## src/rtl/memory_game_sm_pkg.sv

```systemverilog
// -----------------------------------------------------------------------------
// memgame_pkg
// Shared definitions for the memory game: the FSM state enum, the LFSR
// feedback tap mask, the default LFSR seed, the starting number of lives,
// and two helper functions (one-hot state decode and LFSR feedback bit).
// No ports. Imported by memgame_lfsr and memory_game_sm.
// -----------------------------------------------------------------------------
package memgame_pkg;

   typedef enum logic [2:0] {
      IDLE = 3'd0,
      SHOW = 3'd1,
      PLAY = 3'd2,
      GOOD = 3'd3,
      FAIL = 3'd4
   } state_e;

   // Fibonacci taps for x^16 + x^14 + x^13 + x^11 + 1 (maximal length),
   // i.e. bits 15, 13, 12 and 10 of the shift register.
   localparam logic [15:0] LFSR_TAPS         = 16'hB400;
   localparam logic [15:0] LFSR_SEED_DEFAULT = 16'hACE1;
   localparam logic [1:0]  LIVES_INIT        = 2'd3;

   // One-hot flag vector ordered {fail-over, good, play, show, idle}.
   function automatic logic [4:0] state_flags(input state_e s);
      logic [4:0] f;
      case (s)
         IDLE:    f = 5'b00001;
         SHOW:    f = 5'b00010;
         PLAY:    f = 5'b00100;
         GOOD:    f = 5'b01000;
         FAIL:    f = 5'b10000;
         default: f = 5'b00001;
      endcase
      return f;
   endfunction

   // XOR of the tapped bits; shifted into bit 0 each cycle.
   function automatic logic lfsr_feedback(input logic [15:0] v);
      return ^(v & LFSR_TAPS);
   endfunction

endpackage

```

## src/rtl/memory_game_sm_if.sv

```systemverilog
// -----------------------------------------------------------------------------
// memory_game_sm_if
// Groups the memory game's button inputs and display outputs.
//   btnU/btnD/btnL/btnR/btnC : debounced single-cycle button pulses
//   X, Y                     : cursor row / column
//   A0..A3                   : target pattern rows (Ak[j] = row k, column j)
//   B0..B3                   : guessed-cell rows, same indexing as A
//   Qi, Ql, Qp, Qg, Qfo      : one-hot state flags idle/show/play/good/fail
//   lives                    : remaining lives (0 when the feature is off)
// Modports: master drives buttons and observes outputs; slave is the game.
// -----------------------------------------------------------------------------
interface memory_game_sm_if;
   logic       btnU, btnD, btnL, btnR, btnC;
   logic [1:0] X, Y;
   logic [3:0] A0, A1, A2, A3;
   logic [3:0] B0, B1, B2, B3;
   logic       Qi, Ql, Qp, Qg, Qfo;
   logic [1:0] lives;

   modport master (
      output btnU, btnD, btnL, btnR, btnC,
      input  X, Y, A0, A1, A2, A3, B0, B1, B2, B3, Qi, Ql, Qp, Qg, Qfo, lives
   );

   modport slave (
      input  btnU, btnD, btnL, btnR, btnC,
      output X, Y, A0, A1, A2, A3, B0, B1, B2, B3, Qi, Ql, Qp, Qg, Qfo, lives
   );
endinterface

```

## src/rtl/memory_game_sm_lfsr.sv

```systemverilog
// -----------------------------------------------------------------------------
// memgame_lfsr
// Free-running 16-bit maximal-length Fibonacci LFSR that advances every
// cycle. A non-zero seed keeps it out of the all-zero lock-up state.
//   clk  : clock
//   rst  : synchronous active-high reset, loads seed
//   seed : reset value (must be non-zero)
//   q    : current register value
// -----------------------------------------------------------------------------
module memgame_lfsr
   import memgame_pkg::*;
(
   input  logic        clk,
   input  logic        rst,
   input  logic [15:0] seed,
   output logic [15:0] q
);
   logic [15:0] q_q;
   logic [15:0] q_d;

   // Shift left, feedback into bit 0.
   always_comb begin
      q_d = {q_q[14:0], lfsr_feedback(q_q)};
   end

   // State register.
   always_ff @(posedge clk) begin
      if (rst) begin
         q_q <= seed;
      end else begin
         q_q <= q_d;
      end
   end

   assign q = q_q;
endmodule

```

## src/rtl/memory_game_sm.sv

```systemverilog
// -----------------------------------------------------------------------------
// memory_game_sm
// 4x4 memory game controller. From idle, btnC latches a random pattern and
// shows it for SHOW_CYCLES clocks; the player then moves a cursor and marks
// cells. Marking every pattern cell wins, marking a non-pattern cell loses
// (or costs a life when MEMGAME_LIVES_EN is defined).
//   clk, rst : clock, synchronous active-high reset
//   bus      : memory_game_sm_if.slave (buttons in; cursor, pattern, guesses,
//              one-hot state flags and lives out; all outputs registered)
// Parameters: SHOW_CYCLES (display duration), LFSR_SEED (non-zero).
// Optional feature macro: MEMGAME_LIVES_EN (three lives instead of one).
// -----------------------------------------------------------------------------
module memory_game_sm
   import memgame_pkg::*;
#(
   parameter int unsigned SHOW_CYCLES = 32'd100000000,
   parameter logic [15:0] LFSR_SEED   = LFSR_SEED_DEFAULT
) (
   input logic             clk,
   input logic             rst,
   memory_game_sm_if.slave bus
);
   state_e      state_q, state_d;
   logic [4:0]  flags_q;
   logic [15:0] a_q, a_d;
   logic [15:0] b_q, b_d;
   logic [1:0]  x_q, x_d;
   logic [1:0]  y_q, y_d;
   logic [31:0] timer_q, timer_d;
   logic [15:0] lfsr_s;
   logic [3:0]  cell_s;
   logic [15:0] b_set_s;
`ifdef MEMGAME_LIVES_EN
   logic [1:0]  lives_q, lives_d;
`endif

   memgame_lfsr u_lfsr (
      .clk  (clk),
      .rst  (rst),
      .seed (LFSR_SEED),
      .q    (lfsr_s)
   );

   // Cell (row X, column Y) lives at bit 4*X+Y of the flattened {A3..A0}.
   assign cell_s  = {x_q, y_q};
   assign b_set_s = b_q | (16'd1 << cell_s);

   // Next-state and datapath logic for the game FSM.
   always_comb begin
      state_d = state_q;
      a_d     = a_q;
      b_d     = b_q;
      x_d     = x_q;
      y_d     = y_q;
      timer_d = timer_q;
`ifdef MEMGAME_LIVES_EN
      lives_d = lives_q;
`endif
      case (state_q)
         IDLE: begin
            if (bus.btnC) begin
               // B mirrors the new pattern for the whole display window.
               a_d     = lfsr_s;
               b_d     = lfsr_s;
               x_d     = 2'd0;
               y_d     = 2'd0;
               timer_d = 32'(SHOW_CYCLES - 32'd1);
`ifdef MEMGAME_LIVES_EN
               lives_d = LIVES_INIT;
`endif
               state_d = SHOW;
            end else begin
               state_d = IDLE;
            end
         end
         SHOW: begin
            if (timer_q == 32'd0) begin
               b_d     = 16'd0;
               state_d = PLAY;
            end else begin
               timer_d = timer_q - 32'd1;
            end
         end
         PLAY: begin
            // One action per cycle: C > U > D > L > R.
            if (bus.btnC) begin
               if (b_q[cell_s]) begin
                  b_d = b_q;
               end else begin
                  b_d = b_set_s;
                  if (a_q[cell_s]) begin
                     if ((a_q & ~b_set_s) == 16'd0) begin
                        state_d = GOOD;
                     end else begin
                        state_d = PLAY;
                     end
                  end else begin
`ifdef MEMGAME_LIVES_EN
                     if (lives_q > 2'd1) begin
                        lives_d = lives_q - 2'd1;
                        state_d = PLAY;
                     end else begin
                        lives_d = 2'd0;
                        state_d = FAIL;
                     end
`else
                     state_d = FAIL;
`endif
                  end
               end
            end else if (bus.btnU) begin
               x_d = x_q - 2'd1;
            end else if (bus.btnD) begin
               x_d = x_q + 2'd1;
            end else if (bus.btnL) begin
               y_d = y_q - 2'd1;
            end else if (bus.btnR) begin
               y_d = y_q + 2'd1;
            end else begin
               x_d = x_q;
            end
         end
         GOOD, FAIL: begin
            if (bus.btnC) begin
               b_d     = 16'd0;
               state_d = IDLE;
            end else begin
               state_d = state_q;
            end
         end
         default: begin
            state_d = IDLE;
         end
      endcase
   end

   // FSM and output registers; flags are registered from the next state so
   // they change on the same edge as the state.
   always_ff @(posedge clk) begin
      if (rst) begin
         state_q <= IDLE;
         flags_q <= state_flags(IDLE);
         a_q     <= 16'd0;
         b_q     <= 16'd0;
         x_q     <= 2'd0;
         y_q     <= 2'd0;
         timer_q <= 32'd0;
      end else begin
         state_q <= state_d;
         flags_q <= state_flags(state_d);
         a_q     <= a_d;
         b_q     <= b_d;
         x_q     <= x_d;
         y_q     <= y_d;
         timer_q <= timer_d;
      end
   end

`ifdef MEMGAME_LIVES_EN
   // Lives counter register.
   always_ff @(posedge clk) begin
      if (rst) begin
         lives_q <= LIVES_INIT;
      end else begin
         lives_q <= lives_d;
      end
   end
   assign bus.lives = lives_q;
`else
   assign bus.lives = 2'd0;
`endif

   assign bus.X   = x_q;
   assign bus.Y   = y_q;
   assign bus.A0  = a_q[3:0];
   assign bus.A1  = a_q[7:4];
   assign bus.A2  = a_q[11:8];
   assign bus.A3  = a_q[15:12];
   assign bus.B0  = b_q[3:0];
   assign bus.B1  = b_q[7:4];
   assign bus.B2  = b_q[11:8];
   assign bus.B3  = b_q[15:12];
   assign bus.Qi  = flags_q[0];
   assign bus.Ql  = flags_q[1];
   assign bus.Qp  = flags_q[2];
   assign bus.Qg  = flags_q[3];
   assign bus.Qfo = flags_q[4];
endmodule
```

## src/flat_wrapper.sv

```systemverilog
// flat-port wrapper written by rule: the top's interface ports become plain ports
module memory_game_sm_flat import memgame_pkg::*;
#(
   parameter int unsigned SHOW_CYCLES = 32'd100000000,
   parameter logic [15:0] LFSR_SEED   = LFSR_SEED_DEFAULT
)
  (clk, rst, bus_btnU, bus_btnD, bus_btnL, bus_btnR, bus_btnC, bus_X, bus_Y, bus_A0, bus_A1, bus_A2, bus_A3, bus_B0, bus_B1, bus_B2, bus_B3, bus_Qi, bus_Ql, bus_Qp, bus_Qg, bus_Qfo, bus_lives);
  memory_game_sm_if bus_i ();
  input logic clk;
  input logic rst;
  input wire logic [$bits(bus_i.btnU)-1:0] bus_btnU;
  input wire logic [$bits(bus_i.btnD)-1:0] bus_btnD;
  input wire logic [$bits(bus_i.btnL)-1:0] bus_btnL;
  input wire logic [$bits(bus_i.btnR)-1:0] bus_btnR;
  input wire logic [$bits(bus_i.btnC)-1:0] bus_btnC;
  output wire logic [$bits(bus_i.X)-1:0] bus_X;
  output wire logic [$bits(bus_i.Y)-1:0] bus_Y;
  output wire logic [$bits(bus_i.A0)-1:0] bus_A0;
  output wire logic [$bits(bus_i.A1)-1:0] bus_A1;
  output wire logic [$bits(bus_i.A2)-1:0] bus_A2;
  output wire logic [$bits(bus_i.A3)-1:0] bus_A3;
  output wire logic [$bits(bus_i.B0)-1:0] bus_B0;
  output wire logic [$bits(bus_i.B1)-1:0] bus_B1;
  output wire logic [$bits(bus_i.B2)-1:0] bus_B2;
  output wire logic [$bits(bus_i.B3)-1:0] bus_B3;
  output wire logic [$bits(bus_i.Qi)-1:0] bus_Qi;
  output wire logic [$bits(bus_i.Ql)-1:0] bus_Ql;
  output wire logic [$bits(bus_i.Qp)-1:0] bus_Qp;
  output wire logic [$bits(bus_i.Qg)-1:0] bus_Qg;
  output wire logic [$bits(bus_i.Qfo)-1:0] bus_Qfo;
  output wire logic [$bits(bus_i.lives)-1:0] bus_lives;
  assign bus_i.btnU = bus_btnU;
  assign bus_i.btnD = bus_btnD;
  assign bus_i.btnL = bus_btnL;
  assign bus_i.btnR = bus_btnR;
  assign bus_i.btnC = bus_btnC;
  assign bus_X = bus_i.X;
  assign bus_Y = bus_i.Y;
  assign bus_A0 = bus_i.A0;
  assign bus_A1 = bus_i.A1;
  assign bus_A2 = bus_i.A2;
  assign bus_A3 = bus_i.A3;
  assign bus_B0 = bus_i.B0;
  assign bus_B1 = bus_i.B1;
  assign bus_B2 = bus_i.B2;
  assign bus_B3 = bus_i.B3;
  assign bus_Qi = bus_i.Qi;
  assign bus_Ql = bus_i.Ql;
  assign bus_Qp = bus_i.Qp;
  assign bus_Qg = bus_i.Qg;
  assign bus_Qfo = bus_i.Qfo;
  assign bus_lives = bus_i.lives;
  memory_game_sm #(.SHOW_CYCLES(SHOW_CYCLES), .LFSR_SEED(LFSR_SEED)) u_core (.clk(clk), .rst(rst), .bus(bus_i));
endmodule
```

## config.mk

```make
export PLATFORM = ihp-sg13g2
export DESIGN_NAME = memory_game_sm_flat
export DESIGN_NICKNAME = d
export VERILOG_FILES = /design/src/rtl/memory_game_sm_pkg.sv /design/src/rtl/memory_game_sm_if.sv /design/src/rtl/memory_game_sm_lfsr.sv /design/src/rtl/memory_game_sm.sv /design/src/flat_wrapper.sv
export SDC_FILE = /design/constraint.sdc
export NUM_CORES = 1
export LEC_CHECK = 0
export ABC_AREA = 1
export BUFFER_PORTS_ARGS = -buffer_cell sg13g2_buf_2
export CAP_MARGIN = 20
export CORE_MARGIN = 20
export CORE_UTILIZATION = 50
export CTS_BUF_LIST = sg13g2_buf_4 sg13g2_buf_8
export DETAILED_ROUTE_END_ITERATION = 12
export PLACE_DENSITY = 0.71
export RECOVER_POWER = 50
export SYNTH_ARGS = -nofsm -noshare
export SYNTH_HDL_FRONTEND = slang
export SYNTH_SLANG_ARGS = --single-unit
```

## constraint.sdc

```tcl
create_clock -name clk -period 1.7 [get_ports clk]
set_input_delay 0 -clock clk [delete_from_list [all_inputs] [get_ports clk]]
set_output_delay 0 -clock clk [all_outputs]
set_load 0.03 [all_outputs]
```

# Word-level counts from Yosys, hierarchy flattened
# Cells that the tools add are included.
[classes]
addsub = 5
order_cmp = 1
eq_ne = 19
shift = 1
muxes = 33
n_bitwise = 3
n_reduce_logical = 13
[op_table]
columns = ["cell", "count"]
rows = [
  ["$mux W16", 5],
  ["$mux W32", 2],
  ["$pmux W16 S4", 1],
  ["$pmux W32 S2", 1],
  ["$logic_not A32 Y1", 1],
  ["$sub A32 B1 Y32 const B", 1],
  ["$pmux W5 S4", 1],
  ["$mux W2", 9],
  ["$and A16 B16 Y16", 1],
  ["$logic_not A16 Y1", 1],
  ["$ne A2 B2 Y1 const B", 8],
  ["$not A16 Y16", 1],
  ["$or A16 B16 Y16", 1],
  ["$reduce_xor A16 Y1", 1],
  ["$shl A1 B4 Y16 const A", 1],
  ["$mux W3", 5],
  ["$eq A3 B2 Y1 const B", 4],
  ["$pmux W3 S4", 1],
  ["$reduce_and A6 Y1", 2],
  ["$bmux W1 S4", 2],
  ["$pmux W2 S2", 2],
  ["$eq A3 B1 Y1 const B", 2],
  ["$eq A3 B3 Y1 const B", 2],
  ["$ne A3 B3 Y1 const B", 2],
  ["other kinds (12)", 18],
]
[totals]
register_bits = 92
word_cells = 83

# Longest topological paths before layout
# Gate-level depths: netlist (run 1).
[depth]
word_depth = 12
depth_mapped = 15
ltp_nobuf = 15

# Hierarchy
# Synthesis (run 1) repeated with hierarchy kept, for this count alone.
[unflattened]
hier_cells = 660
hier_area_um2 = 9457.6
[modules_own_cells]
columns = ["module", "instances", "cells_each", "area_per_inst_um2", "seq_area_each_um2"]
rows = [
  ["memory_game_sm", 1, 616, 8191.1, 3723.1],
  ["memgame_lfsr", 1, 44, 1266.5, 783.8],
]

# Worst setup path before layout (run 1)
# OpenSTA, ideal clock, no wires.
[synth_timing]
path_type = "reg2reg"
start = "reg u_core.timer_q[0]"
end = "reg u_core.b_q[6]"
setup_ps = 122
t_arrival_ps = 1644
path_slack_ps = -67
stages_incl_launch_ff = 16
n_path_buf = 2
cell_sequence = "dfrbpq_1 nor2_2 nand4_1 nor3_2 nand4_1 nor3_2 nand3_1 buf_4 nor2b_2 nand2_2 nand2_2 inv_4 nor2_2 buf_8 o21ai_1 a21oi_2"
[synth_via]
elab_chain_len = 3
[synth_rtl]
columns = ["item", "line_no", "rtl"]
rows = [
  ["start, declared", "memory_game_sm.sv:29", "logic [31:0] timer_q, timer_d;"],
  ["start signal, assigned", "memory_game_sm.sv:155", "timer_q <= timer_d;"],
  ["$logic_not A32 Y1", "memory_game_sm.sv:77", "if (timer_q == 32'd0) begin"],
  ["$ne A2 B1 Y1 (no source line)", "--", ""],
  ["$reduce_and A6 Y1 (no source line)", "--", ""],
  ["end signal, assigned", "memory_game_sm.sv:144", "b_q <= 16'd0;"],
  ["end signal, assigned", "memory_game_sm.sv:152", "b_q <= b_d;"],
  ["end, declared", "memory_game_sm.sv:26", "logic [15:0] b_q, b_d;"],
]
# No other way between the ends.
# A chain may end at the register's enable or synchronous reset.

# Final worst setup path (run 1)
[layout_timing]
start = "reg u_core.timer_q[0]"
end = "reg u_core.timer_q[19]"
[layout_via]
elab_chain_len = 3
elab_cells_between_ends = 6
[layout_rtl]
columns = ["item", "line_no"]
rows = [
  ["$sub A32 B1 Y32 / $logic_not A32 Y1 (equally long branches)", "memory_game_sm.sv:81, memory_game_sm.sv:77"],
  ["$mux W32 / $ne A2 B2 Y1 (equally long branches)", "--"],
  ["$pmux W32 S2 / $reduce_and A3 Y1 (equally long branches)", "--"],
]
# Several ways; a longest one is shown, not always the timed one. The select of a mux whose other input is x is not followed.

==> results.cfg, run 1 <==
[status]
status = finished with violations
violations = max-fanout violations, negative setup slack

[sta]
finalCriticalPeriod_ps = 1810
rsz0062_at_grt = true
setup_violations = 50
worst_slack_ps = -114
slew_viol_final = 0
hold_violations = 0
fin_worst_skew_ps = 9.05
fin_crit_sh_pct = 107
fmax_ghz = 0.551
fin_hold_ws_ps = 23.1
setup_tns_ps = -2540
slew_headroom_pct = 86.1
tightest_slew_ps = 347
drv_fanout = 1

[detailed_routing]
dr.pass1.iters = 5
wl_metal2_mm = 9.93
wl_per_cell_um = 22.7
drt-total-wl_mm = 19.5
dr_wl_metal4_um = 754
drc = 0
vias = 4808
vias_per_cell = 5.59
antenna_left = 0
metal3_length_mm = 8.80
drt-initial-drc-count = 248

[die]
n_tap_cell = 0
rows = 34
ioPinCount = 50
initial_utilization_pct = 52.3
die_h_um = 174
floorplan.die.width_um = 174
core_area_sq_mm = 0.0171
die_area_sq_mm = 0.0303

[synth]
synth_compound_area_share_pct = 21.2
seq_area_frac_synth_pct = 50.3
yosys.area_share.simple_pct = 19.4
synth_xor_area_share_pct = 0.486
synth_top_area_cell = dfrbpq_1
synth_area_sq_mm = 0.00897
ys_seq_elements = 92
synth_cells = 608
synth_comb_area_leader = compound AO/OA/AOI/OAI gates
synth_top_area_share_pct = 50.3
avgSynthCellArea_sq_um = 14.8
synthMuxAreaShare_pct = 0
yosys_warnings = 1
yosysUniqueCellTypes = 31
synth_area_leaders = dfrbpq_1, o21ai_1, a21oi_1, nand2_1, inv_1

[place]
place_hpwl_mm = 14.6
numPortBuffers = 47
place_congestion = 0.533
place_area_sq_mm = 0.0105

[power_and_ir_drop]
leakage_nw = 409
totalPowerFinal_mw = 5.44
ir_drop_mv = 5.65
powerDensity_mw_per_mm2 = 472

[cells_and_area]
diodes = 0
nets = 854
design_area_sq_mm = 0.0115
area_growth_pct = 28.5
layout_commonest_cell = buf_1
postLayoutCoreUtil_pct = 67.2
nFillCells = 904
layout-drive-gt1-share_pct = 12.9
final_cell_mix = buf_1, tiehi, dfrbpq_1

[setup_path]
path_class = flip-flop to flip-flop
worstPathArrival_ps = 2020
crit_path_end_kind = flip-flop
crit_fanout = 6
worst_ep_required_time_ps = 1910
r2r-start = u_core.timer_q[0]
worstSetupStartpoint = u_core.timer_q[0]
cp-start-kind = flip-flop

[cts]
clock_latency_ps = 340
tritoncts = done
cts_root_buf = buf_4
clockBufferDepth = 2
cts.clk_slew.worst_paths_ps = 40
numCtsBuffers = 17
cts_sinks = 92
h-tree-depth = 4

[global_route]
grt_max_degree = 17
grt_usage_pct = 8.63
antenna_found_initial = 0
grt_pass1_wl_mm = 30.5
grt_pass1_vias = 4801
gr-total-overflow = 0

[worst_hold_path]
hp-start = bus_btnC
worst_hold_path_type = input port to flip-flop

[flow_run]
timing.max_cap.violations = 0
per-layer routing:
| metal | part of all wire [%] | GRT usage, % | up-vias |
|---|---|---|---|
| Metal5 | 0 | 0 | - |
| Metal1 | - | - | 2519 |
| Metal3 | 45 | 13.9 | 129 |
| Metal4 | 3.9 | 0.253 | 0 |
| Metal2 | 51 | 21.2 | 2160 |
cell usage after synthesis (all sizes together):
| cell | instances |
|---|---|
| dfrbpq | 92 |
| a21oi | 82 |
| o21ai | 82 |
| nand2 | 77 |
| inv | 71 |
| nor2 | 48 |
| buf | 35 |
| nand3 | 29 |
| a22oi | 24 |
| nand2b | 20 |
| nor3 | 14 |
| nor2b | 8 |
| nor4 | 6 |
| a221oi | 5 |
| nand4 | 5 |
| a21o | 3 |
| xor2 | 2 |
| and2 | 1 |
| nand3b | 1 |
| tiehi | 1 |
| tielo | 1 |
| xnor2 | 1 |
logic make-up (layout without fill, tap and decap cells):
logic type	after synthesis	count (layout)
and+or+nand+nor	209	209
AOI/OAI and AO/OA	196	196
buffers and inverters	106	266
DFF	92	92
xor gates and xnor gates	3	3
other	2	94
path summary, 6_finish.rpt:
check                                     endpoint  slack [ps]  cells past startpoint
worst max-delay path            u_core.timer_q[19]        -110                     14
worst min-delay path             u_core.state_q[2]          20                      4
worst max register to register  u_core.timer_q[19]        -110                     14
worst min register to register  u_core.u_lfsr.q[3]         300                      2
flip-flops by register name, summed over array words and instances (netlist names):
signal and flops:
u_core.flags_q 5, u_core.u_lfsr.q 16, u_core.bus.Y 2, u_core.b_q 16
u_core.bus.X 2, u_core.state_q 3, u_core.timer_q 32, u_core.a_q 16
power breakdown:
| group | switching, mW | internal, mW |
|---|---|---|
| sequential | 0.105 | 3.11 |
| combinational | 0.539 | 0.360 |
| clock | 0.588 | 0.737 |
layout make-up:
cell class / instances / area [sq um] / area share (%)
Sequential cell: 92 / 4510 / 39.1
Multi-Input combinational cell: 408 / 3840 / 33.3
Timing Repair Buffer: 163 / 1620 / 14.1
Tie cell: 94 / 682 / 5.92
Inverter: 71 / 401 / 3.48
Clock buffer: 17 / 392 / 3.40
Clock inverter: 15 / 81.6 / 0.709
critical path, cell delays in order, from the launching register on:
cell,delay [ps]
dfrbpq_2,190
nor2_2,60
nand4_1,150
nor3_2,110
nand4_1,170
nor3_2,110
nand3_1,150
nor2b_2,90
nand2_2,80
nand2_2,80
nand2_2,120
buf_2,140
o21ai_1,80
nand2_2,90
a21oi_2,70
metrics by stage:
| stage | setup slack [ps] | instances |
|---|---|---|
| 2_1_floorplan | -62.3 | 700 |
| 5_1_grt | -261 | 860 |
| 6_report | -114 | 860 |
| 3_5_place_dp | -99.3 | 793 |
| 4_1_cts | -59.0 | 858 |
| 3_3_place_gp | -20.7 | 793 |
repair_timing:
item,4_1_cts,5_1_grt
hold endpoints to repair,6,0
setup buffers,31,7
gates resized for setup,17,29
hold buffers,3,0
setup endpoints to repair,49,54
gates cloned,0,0
pin swaps,3,10
(Power assumes the default switching activity.)
==> run 2, diff against run 1 <==
--- a/config.mk
+++ b/config.mk
@@ -8,6 +8,7 @@
 export ABC_AREA = 1
 export BUFFER_PORTS_ARGS = -buffer_cell sg13g2_buf_2
 export CAP_MARGIN = 20
+export CORE_ASPECT_RATIO = 0.75
 export CORE_MARGIN = 20
 export CORE_UTILIZATION = 50
 export CTS_BUF_LIST = sg13g2_buf_4 sg13g2_buf_8
==> run 2 against run 1 <==
The run still ends with max-fanout violations, negative setup slack unresolved. First-iteration DRC count is 21% higher. Count of clock-buffer cells in the layout unchanged. Final cell count is 0.70% lower. Global-route usage up 0.25 points. Worst setup slack lost 35 ps. Largest cell class unchanged. Highest routed layer is now Metal5.
==> results.cfg, run 2 (same netlist as run 1, synthesis figures left out) <==
[cells_and_area]
nets = 848
postLayoutCoreUtil_pct = 68.1
layout-drive-gt1-share_pct = 13.2
diodes = 0
area_growth_pct = 28.2
multi_input_area_sq_mm = 0.00383
regArea_sq_mm = 0.00451
largest_reg_flops = 32
final_cell_mix = buf_1, tiehi, dfrbpq_1
nFillCells = 889
top_register = u_core.timer_q
layout_commonest_cell = buf_1

[place]
dpl_worst_slack_ps = -67.5
place_hpwl_mm = 15.3
place_congestion = 0.509
numPortBuffers = 47

[die]
n_tap_cell = 0
core_area_sq_mm = 0.0169
rows = 29
die_area_sq_mm = 0.0304
floorplan.die.width_um = 195
die_h_um = 156
initial_utilization_pct = 53.1
ioPinCount = 50

[sta]
fin_crit_sh_pct = 109
rsz0062_at_grt = true
worst_slack_ps = -149
fin_worst_skew_ps = 6.23
tightest_slew_ps = 323
fmax_ghz = 0.541
drv_fanout = 1
fin_hold_ws_ps = 111
hold_violations = 0
setup_violations = 51
finalCriticalPeriod_ps = 1850
slew_viol_final = 0
slew_headroom_pct = 87.1
setup_tns_ps = -4280

[power_and_ir_drop]
combinationalPowerShare_pct = 16.3
ir_drop_mv = 8.32
p_int_mw = 4.23
leakage_nw = 391
p_switching_mw = 1.24
pwr-share-seq_pct = 59.1
p_sw_share_pct = 22.7
totalPowerFinal_mw = 5.47
powerDensity_mw_per_mm2 = 475
clock_power_share_pct = 24.6

[detailed_routing]
dr.pass1.iters = 5
drt-total-wl_mm = 20.2
vias = 4887
drt-initial-drc-count = 300
antenna_left = 0
drc = 0
vias_per_cell = 5.72
wl_per_cell_um = 23.7

[cts]
h-tree-depth = 4
clock_latency_ps = 240
cts_sinks = 92
cts.clk_slew.worst_paths_ps = 30
cts_root_buf = buf_8
tritoncts = done
numCtsBuffers = 17
clockBufferDepth = 2

[global_route]
grt_pass1_wl_mm = 30.9
grt_pass1_vias = 4817
gr-total-overflow = 0
grt_usage_pct = 8.89
grt_max_degree = 17
antenna_found_initial = 0

[setup_path]
worstPathArrival_ps = 1970
crit_path_end_kind = flip-flop
worst_ep_required_time_ps = 1820
cp-start-kind = flip-flop
crit_fanout = 8
path_class = flip-flop to flip-flop

[status]
violations = max-fanout violations, negative setup slack
status = finished with violations

[flow_run]
timing.max_cap.violations = 0

[worst_hold_path]
worst_hold_path_type = input port to flip-flop
-- run 2: repair_timing --
action / CTS / global route
pin swaps: 3 / 14
setup buffers: 18 / 19
hold buffers: 1 / 0
gates resized for setup: 9 / 34
hold endpoints to repair: 1 / 0
endpoints found under the setup margin: 48 / 54
-- run 2: worst max-delay path, cell delays in order, from the launching register on --
cell and delay [ps]:
dfrbpq_2 190, nor2_2 60, nand4_1 140, nor3_2 120
nand4_1 200, nor3_2 120, nand3_1 150, nor2b_2 90
nand2_2 70, nand2_2 70, nand2_2 110, buf_1 110
buf_8 90, nor2_2 70, nand2_1 60, nand2_1 50
nor2_1 40
-- run 2: metrics by stage --
| stage | cell area (sq um) | std cells |
|---|---|---|
| after global routing | 11500 | 854 |
| after global placement | 10400 | 788 |
| after detailed placement | 10400 | 788 |
| after floorplan | 9710 | 700 |
| after CTS | 11100 | 839 |
| final | 11500 | 854 |
-- run 2: final cells by class --
class / instances / area share, %
clock buffer: 17 / 3.49
clock inverter: 15 / 0.710
inverter: 71 / 3.69
multi-input combinational: 408 / 33.3
sequential: 92 / 39.2
tie: 94 / 5.93
timing repair buffer: 157 / 13.7
-- run 2: final timing paths --
path | cells after the start | slack [ps] | start | endpoint
setup / recovery | 16 | -150 | u_core.timer_q[0] | u_core.flags_q[1]
hold / removal | 6 | 110 | bus_btnL | u_core.bus.Y[1]
hold reg to reg | 2 | 310 | u_core.u_lfsr.q[8] | u_core.u_lfsr.q[9]
setup reg to reg | 16 | -150 | u_core.timer_q[0] | u_core.flags_q[1]
-- run 2: power by group through the flow --
stage,Combinational (mW),Clock [mW],Sequential [mW]
finish,0.892,1.34,3.23
global route,0.976,1.44,3.25
CTS,0.799,1.36,3.23
detailed placement,0.765,0,3.26
global placement,0.750,0,3.25
floorplan,0.458,0,3.29
-- run 2: layer usage --
metal | track usage, % | routed length (um) | vias up
Metal3 | 15.4 | 9770 | 185
Metal2 | 20.8 | 9560 | 2177
Metal1 | - | - | 2513
Metal5 | 0 | 96 | -
Metal4 | 0 | 770 | 12
==> run 3, diff against run 2 <==
--- a/config.mk
+++ b/config.mk
@@ -10,10 +10,10 @@
 export CAP_MARGIN = 20
 export CORE_ASPECT_RATIO = 0.75
 export CORE_MARGIN = 20
-export CORE_UTILIZATION = 50
+export CORE_UTILIZATION = 55
 export CTS_BUF_LIST = sg13g2_buf_4 sg13g2_buf_8
 export DETAILED_ROUTE_END_ITERATION = 12
-export PLACE_DENSITY = 0.71
+export PLACE_DENSITY = 0.77
 export RECOVER_POWER = 50
 export SYNTH_ARGS = -nofsm -noshare
 export SYNTH_HDL_FRONTEND = slang
==> run 3 against run 2 <==
The run still ends with max-fanout violations, negative setup slack unresolved. First-iteration DRC count rose by 29%. Via count rose by 3.2%. Maximum frequency fell by 4.2%. Critical endpoint is now u_core.timer_q[19]. Largest power group unchanged.
==> results.cfg, run 3 (same netlist as run 1, synthesis figures left out) <==
[worst_hold_path]
worst_hold_path_type = input port to flip-flop

[cts]
cts_sinks = 92
clockBufferDepth = 2
cts.clk_slew.worst_paths_ps = 30
cts_root_buf = buf_8
numCtsBuffers = 17
clock_latency_ps = 230
tritoncts = done
h-tree-depth = 4

[detailed_routing]
vias_per_cell = 5.85
antenna_left = 0
drc = 0
wl_metal2_mm = 9.45
vias = 5041
drt-initial-drc-count = 388
dr.pass1.iters = 5
drt-total-wl_mm = 20.5
metal3_length_mm = 9.91
dr_wl_metal4_mm = 1.07
wl_per_cell_um = 23.8

[sta]
fmax_ghz = 0.518
setup_tns_ps = -8990
fin_crit_sh_pct = 114
tightest_slew_ps = 236
rsz0062_at_grt = true
hold_violations = 0
finalCriticalPeriod_ps = 1930
worst_slack_ps = -230
slew_headroom_pct = 90.6
slew_viol_final = 0
fin_worst_skew_ps = 10.6
drv_fanout = 1
setup_violations = 52
fin_hold_ws_ps = 102

[cells_and_area]
stdcell_count = 861
design_area_sq_mm = 0.0114
layout-drive-gt1-share_pct = 12.7
layout_commonest_cell = buf_1
regArea_sq_mm = 0.00451
final_cell_mix = buf_1, tiehi, dfrbpq_1
top_register = u_core.timer_q
nets = 855
area_growth_pct = 27.4
multi_input_area_sq_mm = 0.00382
postLayoutCoreUtil_pct = 73.5
nFillCells = 751
largest_reg_flops = 32
diodes = 0

[die]
initial_utilization_pct = 57.7
ioPinCount = 50
die_area_sq_mm = 0.0282
core_area_sq_mm = 0.0155
die_h_um = 151
n_tap_cell = 0
floorplan.die.width_um = 187
rows = 28

[setup_path]
crit_path_end_kind = flip-flop
path_class = flip-flop to flip-flop
worstPathArrival_ps = 2030
crit_fanout = 7
cp-start-kind = flip-flop
worst_ep_required_time_ps = 1800

[status]
violations = max-fanout violations, negative setup slack
status = finished with violations

[place]
place_area_sq_mm = 0.0104
place_hpwl_mm = 15.3
dp.cells = 788
place_congestion = 0.513
dpl_worst_slack_ps = -110
numPortBuffers = 47

[global_route]
grt_usage_pct = 9.80
gr-total-overflow = 0
grt_max_degree = 17
grt_pass1_vias = 4919
grt_pass1_wl_mm = 31.9
antenna_found_initial = 0

[power_and_ir_drop]
totalPowerFinal_mw = 5.48
leakage_nw = 319
ir_drop_mv = 5.33
powerDensity_mw_per_mm2 = 480

[flow_run]
timing.max_cap.violations = 0
==> run 3: worst max-delay path, stage by stage (launching register included) <==
cell	delay, ps
dfrbpq_2	190
nor2_2	80
nand4_1	140
buf_1	110
nor3_2	100
nand4_1	180
nor3_2	140
nand3_1	160
nor2b_2	100
nand2_2	70
nand2_2	60
nand2_2	130
buf_4	130
o21ai_1	90
nand2_2	80
a21oi_2	60
==> run 3: final cells by class <==
class | instances | share of cell area (%)
repair buffers | 164 | 13.4
tie cells | 94 | 5.97
inverters | 71 | 3.49
flip-flops and latches | 92 | 39.5
clock buffers | 17 | 3.51
clock inverters | 15 | 0.714
multi-input cells | 408 | 33.4
==> run 3: final timing paths <==
kind | endpoint | slack [ps] | depth (start not counted) | startpoint
max | u_core.timer_q[19] | -230 | 15 | u_core.timer_q[1]
min | u_core.bus.X[1] | 100 | 4 | bus_btnU
max reg2reg | u_core.timer_q[19] | -230 | 15 | u_core.timer_q[1]
min reg2reg | u_core.u_lfsr.q[1] | 310 | 2 | u_core.u_lfsr.q[0]
==> run 3: power breakdown <==
part	internal, mW	total [mW]	switching, mW
clock network	0.756	1.36	0.602
registers	3.12	3.23	0.115
logic	0.347	0.894	0.547
==> run 3: layer usage <==
metal	vias up	global-route usage [%]	share of wire, %
Metal1	2527	-	-
Metal2	2274	22.8	46
Metal3	225	16.9	48
Metal4	15	0.281	5.2
Metal5	-	0	0.36
==> run 3: what timing repair did <==
action | CTS | global route
hold buffers | 1 | 0
setup endpoints to repair | 49 | 53
pin swaps | 6 | 17
gates resized for setup | 11 | 27
hold endpoints to repair | 2 | 0
setup buffers | 21 | 22
